### src/rtl/sd_read_scheduler.sv
// rtl/sd_read_scheduler.sv - SD SPI-mode power-up sequencer and round-robin CMD17 read scheduler
module sd_read_scheduler #(
    parameter int INIT_DELAY     = 74,
    parameter int CS_DELAY       = 16,
    parameter int ACMD41_RETRIES = 255,
    parameter int NUM_WORDS      = 256
) (
    input  logic        clk400,
    input  logic        reset,
    input  logic        req0,
    input  logic [22:0] addr0,
    input  logic        req1,
    input  logic [22:0] addr1,
    output logic        grant0,
    output logic        grant1,
    output logic        done0,
    output logic        done1,
    output logic        rd_err,
    output logic        ready,
    output logic        fatal,
    output logic        sd_cs,
    output logic        cmd_start,
    output logic [5:0]  cmd_index,
    output logic [31:0] cmd_arg,
    input  logic        cmd_done,
    input  logic [7:0]  cmd_response,
    input  logic        cache_we
);

    typedef enum logic [3:0] {
        S_PWR_WAIT, S_CS_GAP, S_CMD0, S_WAIT0, S_CMD55, S_WAIT55, S_ACMD41,
        S_WAIT41, S_IDLE, S_RD17, S_WAIT17, S_COMPLETE, S_FAIL
    } state_t;

    localparam int             CW        = 16;
    localparam logic [CW-1:0]  INIT_CNT  = CW'(INIT_DELAY);
    localparam logic [CW-1:0]  GAP_CNT   = CW'(CS_DELAY);
    localparam logic [CW-1:0]  RETRY_CNT = CW'(ACMD41_RETRIES);
    localparam logic [CW-1:0]  ONE       = CW'(1);
    localparam logic [8:0]     WORDS_EXP = 9'(NUM_WORDS);

    state_t        state_q, state_d;
    logic [CW-1:0] cnt_q, cnt_d;
    logic [8:0]    words_q, words_d, words_inc;
    logic          last_grant_q, last_grant_d;
    logic          grant0_q, grant0_d, grant1_q, grant1_d;
    logic          done0_q, done0_d, done1_q, done1_d, rd_err_q, rd_err_d;
    logic          ready_q, ready_d, fatal_q, fatal_d, sd_cs_q, sd_cs_d;
    logic          cmd_start_q, cmd_start_d;
    logic [5:0]    cmd_index_q, cmd_index_d;
    logic [31:0]   cmd_arg_q, cmd_arg_d;
    logic          pick1, enter_fail, enter_cmd55;

    assign grant0    = grant0_q;
    assign grant1    = grant1_q;
    assign done0     = done0_q;
    assign done1     = done1_q;
    assign rd_err    = rd_err_q;
    assign ready     = ready_q;
    assign fatal     = fatal_q;
    assign sd_cs     = sd_cs_q;
    assign cmd_start = cmd_start_q;
    assign cmd_index = cmd_index_q;
    assign cmd_arg   = cmd_arg_q;

    // Outputs are computed for the state being entered, so they are valid for its whole cycle.
    always_comb begin
        words_inc    = (cache_we && words_q != 9'h1FF) ? words_q + 9'd1 : words_q;
        pick1        = req1 && (!req0 || !last_grant_q);
        state_d      = state_q;
        cnt_d        = cnt_q;
        words_d      = words_q;
        last_grant_d = last_grant_q;
        grant0_d     = grant0_q;
        grant1_d     = grant1_q;
        done0_d      = 1'b0;
        done1_d      = 1'b0;
        rd_err_d     = 1'b0;
        ready_d      = ready_q;
        fatal_d      = fatal_q;
        sd_cs_d      = sd_cs_q;
        cmd_start_d  = 1'b0;
        cmd_index_d  = cmd_index_q;
        cmd_arg_d    = cmd_arg_q;
        enter_fail   = 1'b0;
        enter_cmd55  = 1'b0;

        case (state_q)
            S_PWR_WAIT: begin
                if (cnt_q <= ONE) begin
                    state_d = S_CS_GAP;
                    cnt_d   = GAP_CNT;
                end else begin
                    cnt_d = cnt_q - ONE;
                end
            end
            S_CS_GAP: begin
                if (cnt_q <= ONE) begin
                    state_d     = S_CMD0;
                    cnt_d       = RETRY_CNT;
                    sd_cs_d     = 1'b0;
                    cmd_start_d = 1'b1;
                    cmd_index_d = 6'd0;
                    cmd_arg_d   = 32'd0;
                end else begin
                    cnt_d = cnt_q - ONE;
                end
            end
            S_CMD0:   state_d = S_WAIT0;
            S_WAIT0: begin
                if (cmd_done) begin
                    if (cmd_response == 8'h01) enter_cmd55 = 1'b1;
                    else                       enter_fail  = 1'b1;
                end
            end
            S_CMD55:  state_d = S_WAIT55;
            S_WAIT55: begin
                if (cmd_done) begin
                    state_d     = S_ACMD41;
                    cmd_start_d = 1'b1;
                    cmd_index_d = 6'd41;
                    cmd_arg_d   = 32'd0;
                end
            end
            S_ACMD41: state_d = S_WAIT41;
            S_WAIT41: begin
                if (cmd_done) begin
                    if (cmd_response == 8'h00) begin
                        state_d = S_IDLE;
                        ready_d = 1'b1;
                    end else if (cmd_response[0]) begin
                        cnt_d = cnt_q - ONE;
                        if (cnt_q > ONE) enter_cmd55 = 1'b1;
                        else             enter_fail  = 1'b1;
                    end else begin
                        enter_fail = 1'b1;
                    end
                end
            end
            S_IDLE: begin
                if (req0 || req1) begin
                    state_d      = S_RD17;
                    grant0_d     = !pick1;
                    grant1_d     = pick1;
                    last_grant_d = pick1;
                    words_d      = 9'd0;
                    cmd_start_d  = 1'b1;
                    cmd_index_d  = 6'd17;
                    cmd_arg_d    = {(pick1 ? addr1 : addr0), 9'd0};
                end
            end
            S_RD17:   state_d = S_WAIT17;
            S_WAIT17: begin
                words_d = words_inc;
                if (cmd_done) begin
                    state_d  = S_COMPLETE;
                    done0_d  = grant0_q;
                    done1_d  = grant1_q;
                    rd_err_d = (cmd_response != 8'h00) || (words_inc != WORDS_EXP);
                end
            end
            S_COMPLETE: begin
                state_d  = S_IDLE;
                grant0_d = 1'b0;
                grant1_d = 1'b0;
            end
            S_FAIL:   state_d = S_FAIL;
            default:  enter_fail = 1'b1;
        endcase

        if (enter_cmd55) begin
            state_d     = S_CMD55;
            cmd_start_d = 1'b1;
            cmd_index_d = 6'd55;
            cmd_arg_d   = 32'd0;
        end
        if (enter_fail) begin
            state_d  = S_FAIL;
            fatal_d  = 1'b1;
            sd_cs_d  = 1'b1;
            ready_d  = 1'b0;
            grant0_d = 1'b0;
            grant1_d = 1'b0;
        end
    end

    always_ff @(posedge clk400 or posedge reset) begin
        if (reset) begin
            state_q      <= S_PWR_WAIT;
            cnt_q        <= INIT_CNT;
            words_q      <= 9'd0;
            last_grant_q <= 1'b1;
            grant0_q     <= 1'b0;
            grant1_q     <= 1'b0;
            done0_q      <= 1'b0;
            done1_q      <= 1'b0;
            rd_err_q     <= 1'b0;
            ready_q      <= 1'b0;
            fatal_q      <= 1'b0;
            sd_cs_q      <= 1'b1;
            cmd_start_q  <= 1'b0;
            cmd_index_q  <= 6'd0;
            cmd_arg_q    <= 32'd0;
        end else begin
            state_q      <= state_d;
            cnt_q        <= cnt_d;
            words_q      <= words_d;
            last_grant_q <= last_grant_d;
            grant0_q     <= grant0_d;
            grant1_q     <= grant1_d;
            done0_q      <= done0_d;
            done1_q      <= done1_d;
            rd_err_q     <= rd_err_d;
            ready_q      <= ready_d;
            fatal_q      <= fatal_d;
            sd_cs_q      <= sd_cs_d;
            cmd_start_q  <= cmd_start_d;
            cmd_index_q  <= cmd_index_d;
            cmd_arg_q    <= cmd_arg_d;
        end
    end

endmodule

### config.mk
export PLATFORM = ihp-sg13g2
export DESIGN_NAME = sd_read_scheduler
export DESIGN_NICKNAME = d
export VERILOG_FILES = /design/src/rtl/sd_read_scheduler.sv
export SDC_FILE = /design/constraint.sdc
export NUM_CORES = 1
export LEC_CHECK = 0
export CAP_MARGIN = 10
export CELL_PAD_IN_SITES_DETAIL_PLACEMENT = 0
export CELL_PAD_IN_SITES_GLOBAL_PLACEMENT = 2
export CORE_MARGIN = 20
export CORE_UTILIZATION = 39
export DETAILED_ROUTE_END_ITERATION = 6
export DONT_BUFFER_PORTS = 1
export PLACE_DENSITY_LB_ADDON = 0.25
export SLEW_MARGIN = 20
export SYNTH_ARGS = -nofsm -noshare
export SYNTH_HDL_FRONTEND = slang
export SYNTH_SLANG_ARGS = --single-unit
### constraint.sdc
create_clock -name clk400 -period 2 [get_ports clk400]
set_input_delay 0.4 -clock clk400 [delete_from_list [all_inputs] [get_ports clk400]]
set_output_delay 0.4 -clock clk400 [all_outputs]
set_load 0.005 [all_outputs]
Yosys cells after proc, flatten, opt, wreduce, memory -nomap -nowiden --
Index checks and enable logic that the tools add are counted.
Operators by class: add/subtract/negate cells 2, multiply operators 0, divide/modulo/power cells 0, magnitude comparators 2, eq/ne operators 30, shifts and indexed selects 0, mux-type cells 68, bitwise logic cells 0, reductions and logical operators 30
Operators with widths (number):
- 2-to-1 mux 32 bit | 4
- one-hot mux 32 bit (3 select lines) | 1
- 2-to-1 mux 16 bit | 5
- one-hot mux 16 bit (3 select lines) | 1
- one-hot mux 4 bit (12 select lines) | 1
- 2-to-1 mux 4 bit | 9
- 2-to-1 mux 1 bit | 33
- inequality test 4 bit, second input constant | 7
- 2-to-1 mux 6 bit | 4
- 2-to-1 mux 23 bit | 1
- equality test 4 bit, second input constant | 5
- 2-to-1 mux 9 bit | 2
- inequality test 9 bit, second input constant | 2
- one-hot mux 6 bit (3 select lines) | 1
- one-hot mux 9 bit (2 select lines) | 1
- equality test 4 x 3 -> 1 bit, second input constant | 4
- greater-than comparator 16 x 1 -> 1 bit, second input constant | 1
- less-or-equal comparator 16 x 1 -> 1 bit, second input constant | 1
- subtractor 16 x 1 -> 16 bit, second input constant | 1
- nonzero test 14 bit | 1
- inequality test 3 bit, second input constant | 4
- nonzero test 2 bit | 6
- OR reduction 11 bit | 1
- adder 9 x 1 -> 9 bit, second input constant | 1
- other kinds (18) | 35
Storage, ports and cells: flip-flop bits (word level) 77, latch bits 0, memory bits (writable) 0, ROM bits 0, input port bits 60, output and inout port bits 47, memories kept 0

Logic depth before layout (Yosys ltp) --
Gate-level depths: netlist (run 1).
depth in word-level cells 8, mapped depth 10, depth with buffers taken out 6

Least setup slack after synthesis (run 1) --
Ideal clock, no wire load.
kind input port to flip-flop, from input port cmd_response[6], to register state_q[3], setup time 123 ps, arrival time 1310 ps, data required time 1877 ps, slack 567 ps, stages 7, buffers on the path 1, cells stage by stage nor4_1 > nand2_1 > a221oi_1 > a21o_1 > buf_1 > nand3_1 > mux2_2
Between the ends: longest elaborated chain between the ends 6, elaborated cells on any way between the ends 23, those cells by class 8 x eq/ne; 12 x mux; 3 x reduce/logical
Ends and longest elaborated chain:
- start, declared | line 26 | input logic [7:0] cmd_response,
- equality test 8 x 1 -> 1 bit or zero test 8 bit (tied branches) | line 112, 128
- 2-to-1 mux 1 bit, on equally long branches | line 112, 128
- 2-to-1 mux 1 bit, on equally long branches | line 111, 127
- one-hot mux 1 bit (3 select lines) or one-hot mux 1 bit (2 select lines) (tied branches) | line 88 | case (state_q)
- nonzero test 14 bit (no source line), or another cell as far along
- AND reduction 8 bit (no source line) or 2-to-1 mux 4 bit (tied branches)
- end signal, assigned | line 205 | state_q <= state_d;
- end, declared | line 42 | state_t state_q, state_d;
Parallel ways exist; a longest one is shown, timed or not. A chain may end at the register's enable or synchronous reset.

Final worst setup path (run 1) --
from register cnt_q[8], to register cmd_arg_q[11] (netlist: cmd_arg[11])
Between the ends: longest elaborated chain between the ends 8, elaborated cells on any way between the ends 13, those cells by class 2 x order compare; 3 x eq/ne; 6 x mux; 2 x reduce/logical
Ends and longest elaborated chain:
- start, declared | line 43 | logic [CW-1:0] cnt_q, cnt_d;
- start signal, assigned | line 206 | cnt_q <= cnt_d;
- greater-than comparator 16 x 1 -> 1 bit | line 133 | if (cnt_q > ONE) enter_cmd55 = 1'b1;
- 2-to-1 mux 1 bit | line 133
- 2-to-1 mux 1 bit | line 131 | end else if (cmd_response[0]) begin
- 2-to-1 mux 1 bit | line 128 | if (cmd_response == 8'h00) begin
- 2-to-1 mux 1 bit | line 127 | if (cmd_done) begin
- one-hot mux 1 bit (2 select lines) | line 88
- inequality test 3 bit (no source line) or nonzero test 4 bit (tied branches)
- AND reduction 4 bit (no source line)
- end signal, assigned | line 219 | cmd_arg_q <= cmd_arg_d;
- end, declared | line 51 | logic [31:0] cmd_arg_q, cmd_arg_d;
Parallel ways exist; a longest one is shown, timed or not.

==> impl_metrics.yaml, run 1 <==
worst_hold_path:
  min_path_type: "input port to flip-flop"
drt:
  route.detailed.drc: 0
  route.vias.total: 3187
  wl_metal3_um: 7460
  drt-wirelength-per-cell_um: 29.9
  wl_um: 14900
  first_pass_iters: 4
  postRouteAntennaNets: 0
  wl_metal2_um: 7420
  wl_metal4_um: 51
  drt-vias-per-instance: 6.37
  drtIter0Drc: 136
cts:
  cts_tree: "done"
  cts_root_buf: "buf_4"
  hold_buffers: 0
  cts_setup_buffers: 0
  clk_pin_slew_ns: 0.03
  clk_latency_ns: 0.33
  h-tree-depth: 4
  clock_path_buffers: 2
  numClockSinks: 67
  cts_resized: 0
  cts-buffers-inserted: 17
floorplan:
  die_h_um: 172
  die_area_um2: 29500
  ios: 107
  core_area_um2: 16900
  taps: 0
  num_rows: 34
  die-width_um: 172
  start_util: 0.400
global_routing:
  grt_pass1_vias: 3284
  grt_overflow_total: 0
  grt_max_degree: 17
  grt_usage: 0.0707
  antenna_found_initial: 0
  grt_first_pass_wirelength_um: 23000
pwr:
  finalPower_uw: 2930
  max-vdd-ir-drop_mv: 3.95
  powerDensity_nw_per_um2: 402
  power.static_leakage_uw: 0.627
timing:
  rsz0062_at_grt: "no"
  setup_viol: 0
  report.final.slew_viol_count: 0
  drv_fanout: 1
  worst_pin_slew_ns: 0.397
  slew_headroom: 0.842
  period_share: 0.856
  hold_viol_final: 0
  fin_setup_tns_ns: 0
  skew_ns: 0.00790
  layout_min_cycle_time_ns: 1.71
  max_freq_mhz: 584
synthesis:
  yosys-top-cells-area: "dfrbpq_1 (49%), o21ai_1 (13%), a21oi_1 (6.4%)"
  synth_commonest_cells: "o21ai_1 (96), dfrbpq_1 (67), a21oi_1 (48), and2_1 (40), nand2_1 (36)"
  ys_ff_latch: 67
  synth_most_common_cell: "o21ai_1"
  yosysSeqAreaShare: 0.485
  netlist_instances: 456
  yosys_warnings: 1
  synth_cell_types: 34
  synth_top_cell_area_share: 0.485
  synthFlopType: "dfrbpq_1"
  syn_area_um2: 6770
  avgSynthCellArea_um2: 14.8
  yosys.area.top_type: "dfrbpq_1"
cells_and_area:
  antenna_cells: 0
  area_delta_synth_final_pct: 7.83
  drive_gt1_frac: 0.0560
  final_cell_area_um2: 7300
  finalNetCount: 549
worst_setup_path:
  cp-start-kind: "flip-flop"
  crit_required_ns: 2.20
  worst_setup_path_end_kind: "flip-flop"
  crit_fanout: 8
  arrival_ns: 1.91
  path_class: "flip-flop to flip-flop"
outcome:
  status: "finished, violations left"
  failed_checks: "fanout limit"
placement:
  place_area_um2: 6830
  gp_congestion: 0.559
  dpl.hpwl_um: 11800
  portBuffers: 0
run:
  drv_cap: 0
## critical path, stage by stage, from the launching register on
cell,delay [ns]
dfrbpq_1,0.20
or4_2,0.31
nor4_2,0.21
nand2_2,0.12
a21o_1,0.20
or2_1,0.22
buf_1,0.18
o21ai_1,0.13
## stage by stage
stage | std cells | setup WS [ns] | utilization | hold WS (ns)
final | 500 | 0.287 | 0.432 | 0.148
after global routing | 500 | 0.156 | 0.432 | 0.114
after CTS | 500 | 0.280 | 0.432 | 0.139
after detailed placement | 470 | 0.290 | 0.404 | 0.285
after global placement | 470 | 0.383 | 0.404 | 0.282
after floorplan | 464 | 0.221 | - | 0.268
## sequential cells by signal, summed over array words and instances, names as in the netlist, 4 cells and up
signal	flops
cmd_arg	23
cnt_q	16
words_q	9
cmd_index	5
state_q	4
## final cells by class
type,count,area (µm²)
fillers,1067,9610
flip-flops and latches,67,3280
multi-input cells,333,3060
clock buffers,17,392
repair buffers,42,318
inverters,19,103
clock inverters,13,70.8
tie cells,9,65.3
## worst paths after layout
kind / slack [ns] / end / startpoint / depth (start not counted)
max in group asynchronous: 1.17 / cnt_q[6] / reset / 3
hold / removal: 0.15 / rd_err / cmd_done / 2
min in group asynchronous: 0.35 / cmd_arg[17] / reset / 1
hold reg to reg: 0.30 / fatal / fatal / 1
setup reg to reg: 0.29 / cmd_arg[11] / cnt_q[8] / 7
setup / recovery: 0.29 / cmd_arg[11] / cnt_q[8] / 7
## logic make-up (layout without fill, tap and decap cells)
logic type | after synthesis | in the layout | share of synthesized area
compound gates | 159 | 159 | 0.220
flops | 67 | 67 | 0.485
buf+inv | 55 | 91 | 0.0609
simple gates | 171 | 171 | 0.224
other cells | 1 | 9 | 0.00107
mux | 3 | 3 | 0.00831
## where the power goes
part | switching [µW] | internal, µW
clock network | 400 | 622
registers | 19.0 | 1810
logic | 50.5 | 26.8
## layer usage
metal   global-route usage  up-vias  part of all wire
Metal1                   -     1698                 -
Metal2               0.163     1469              0.50
Metal3               0.124       20              0.50
Metal4                   0        0            0.0034
Metal5                   0        -                 0
## placed cells by master, fill, tap and decap left out, drive strengths merged, types with 6 or more instances in the layout
cell type | synthesis | final
o21ai | 96 | 96
dfrbpq | 67 | 67
buf | 36 | 59
a21oi | 48 | 48
and2 | 40 | 40
nand2 | 37 | 37
inv | 19 | 32
nor2 | 26 | 26
nand3 | 13 | 13
nand2b | 11 | 11
nor3 | 11 | 11
tielo | 1 | 9
nor2b | 8 | 8
nor4 | 8 | 8
a22oi | 6 | 6
a21o | 6 | 6
or2 | 6 | 6
No activity file was read; power rests on OpenSTA's default activity.
==> inputs of run 2 (changes only) <==
--- a/config.mk
+++ b/config.mk
@@ -12,7 +12,7 @@
 export CORE_UTILIZATION = 39
 export DETAILED_ROUTE_END_ITERATION = 6
 export DONT_BUFFER_PORTS = 1
-export PLACE_DENSITY_LB_ADDON = 0.25
+export PLACE_DENSITY = 0.84
 export SLEW_MARGIN = 20
 export SYNTH_ARGS = -nofsm -noshare
 export SYNTH_HDL_FRONTEND = slang
==> constraint.sdc (replaced) <==
create_clock -name clk400 -period 1.7 [get_ports clk400]
set_input_delay 0.34 -clock clk400 [delete_from_list [all_inputs] [get_ports clk400]]
set_output_delay 0.34 -clock clk400 [all_outputs]
set_load 0.005 [all_outputs]
==> run 2 against run 1 <==
The flow still finishes with violations (fanout limit). Maximum frequency rose by 9.6%. Critical path depth fell by 1. Clock skew down 0.0035 ns. Setup slack got worse by 0.15 ns. Clock power up 18%. Critical path type unchanged.
==> impl_metrics.yaml, run 2 (synthesis gave the netlist of run 1 again) <==
drt:
  wl_metal2_um: 7130
  highest_layer: "Metal4"
  drt-wirelength-per-cell_um: 28.9
  postRouteAntennaNets: 0
  route.detailed.drc: 0
  wl_um: 14600
  drt-vias-per-instance: 6.40
  route.vias.total: 3236
  drtIter0Drc: 152
  wl_metal4_um: 289
  first_pass_iters: 4
  wl_metal3_um: 7210
worst_setup_path:
  crit_fanout: 6
  cp.buffers_inverters: 0
  path_class: "flip-flop to flip-flop"
  arrival_ns: 1.76
  crit_slowest_cell: "a221oi_1"
  rr_startpoint: "cnt_q[8]"
  r2r_setup_slack_ns: 0.14
  crit_required_ns: 1.90
  cpLargestDelayFamily: "simple AND/OR/NAND/NOR gates"
  worst_setup_path_end_kind: "flip-flop"
  cpPeakStageDelay_ns: 0.34
  path_cells: "or4_2 > nor4_2 > nand2_2 > a221oi_1 > a21oi_1 > nor3_2"
  cp-start-kind: "flip-flop"
  r2r-end: "state_q[0]"
  rr_worst_depth: 6
cells_and_area:
  largest_reg_flops: 23
  finalNetCount: 555
  layout_commonest_cell: "o21ai_1"
  final_core_util: 0.436
  area_delta_synth_final_pct: 8.85
  final_cell_area_um2: 7360
  antenna_cells: 0
  layout_common_cells: "o21ai_1 (96), dfrbpq_1 (67), a21oi_1 (48)"
  drive_gt1_frac: 0.0731
  finalNonFillerCells: 506
cts:
  hold_buffers: 0
  clk_pin_slew_ns: 0.03
  cts-buffers-inserted: 17
  cts_tree: "done"
  h-tree-depth: 4
  numClockSinks: 67
  clk_latency_ns: 0.33
  clock_path_buffers: 2
  cts_root_buf: "buf_4"
placement:
  dpl.cell_count: 476
  dpl.hpwl_um: 11600
  gp_congestion: 0.607
  portBuffers: 0
  place_area_um2: 6900
pwr:
  max-vdd-ir-drop_mv: 5.29
  power.static_leakage_uw: 0.627
  powerDensity_nw_per_um2: 469
timing:
  fin_setup_tns_ns: 0
  layout_min_cycle_time_ns: 1.56
  skew_ns: 0.00435
  hold_viol_final: 0
  drv_fanout: 1
  slew_headroom: 0.848
  worst_pin_slew_ns: 0.381
  period_share: 0.919
  setup_viol: 0
  max_freq_mhz: 640
  report.final.slew_viol_count: 0
  rsz0062_at_grt: "no"
  hold_slack_ns: 0.0931
run:
  drv_cap: 0
floorplan:
  die_h_um: 172
  taps: 0
  die-width_um: 172
  core_area_um2: 16900
  die_area_um2: 29500
  num_rows: 34
  ios: 107
  start_util: 0.400
worst_hold_path:
  hold_end: "rd_err"
  whs_path_depth: 2
  hp-start: "cmd_done"
  min_path_type: "input port to flip-flop"
global_routing:
  grt_first_pass_wirelength_um: 22500
  grt_usage: 0.0689
  antenna_found_initial: 0
  grt_max_degree: 17
  grt_pass1_vias: 3367
  grt_overflow_total: 0
outcome:
  status: "finished, violations left"
  failed_checks: "fanout limit"
-- run 2: worst reg2reg max path, stage delays in order (launching register included) --
cell,delay [ns]
dfrbpq_1,0.20
or4_2,0.30
nor4_2,0.19
nand2_2,0.12
a221oi_1,0.34
a21oi_1,0.17
nor3_2,0.11
-- run 2: final cells by class --
type | count | area, µm²
fillers | 1052 | 9540
flip-flops and latches | 67 | 3280
multi-input cells | 333 | 3060
clock buffers | 17 | 392
repair buffers | 48 | 385
inverters | 19 | 105
clock inverters | 13 | 70.8
tie cells | 9 | 65.3
-- run 2: repair_timing --
item,in CTS,in global routing
endpoints found under the hold margin,0,0
setup buffers,0,0
resized for setup,0,2
endpoints found under the setup margin,0,4
-- run 2: layer usage --
metal | track usage | vias up
Metal5 | 0 | -
Metal4 | 0.000782 | 0
Metal2 | 0.158 | 1468
Metal3 | 0.120 | 65
Metal1 | - | 1703
-- run 2: worst max-delay path by stage --
stage               startpoint            to  slack, ns  depth (start not counted)
floorplan             cnt_q[8]   cmd_arg[17]       0.31                          9
global placement      cnt_q[8]  cmd_index[3]       0.15                          8
detailed placement    cnt_q[8]   cmd_arg[14]       0.11                          8
CTS                   cnt_q[8]    cmd_arg[9]       0.10                          8
global route          cnt_q[8]    state_q[0]     0.0008                          6
finish                cnt_q[8]    state_q[0]       0.14                          6
-- run 2: power breakdown --
group	total, µW	internal [µW]	switching (µW)
registers	2160	2140	24.2
logic	91.6	31.9	59.6
clock network	1200	731	471
-- run 2: through the flow --
step                setup slack [ns]  total power (µW)
finish                         0.138              3450
global route                0.000787              3570
CTS                            0.101              3480
detailed placement             0.111              2270
global placement               0.150              2270
floorplan                      0.308              2240
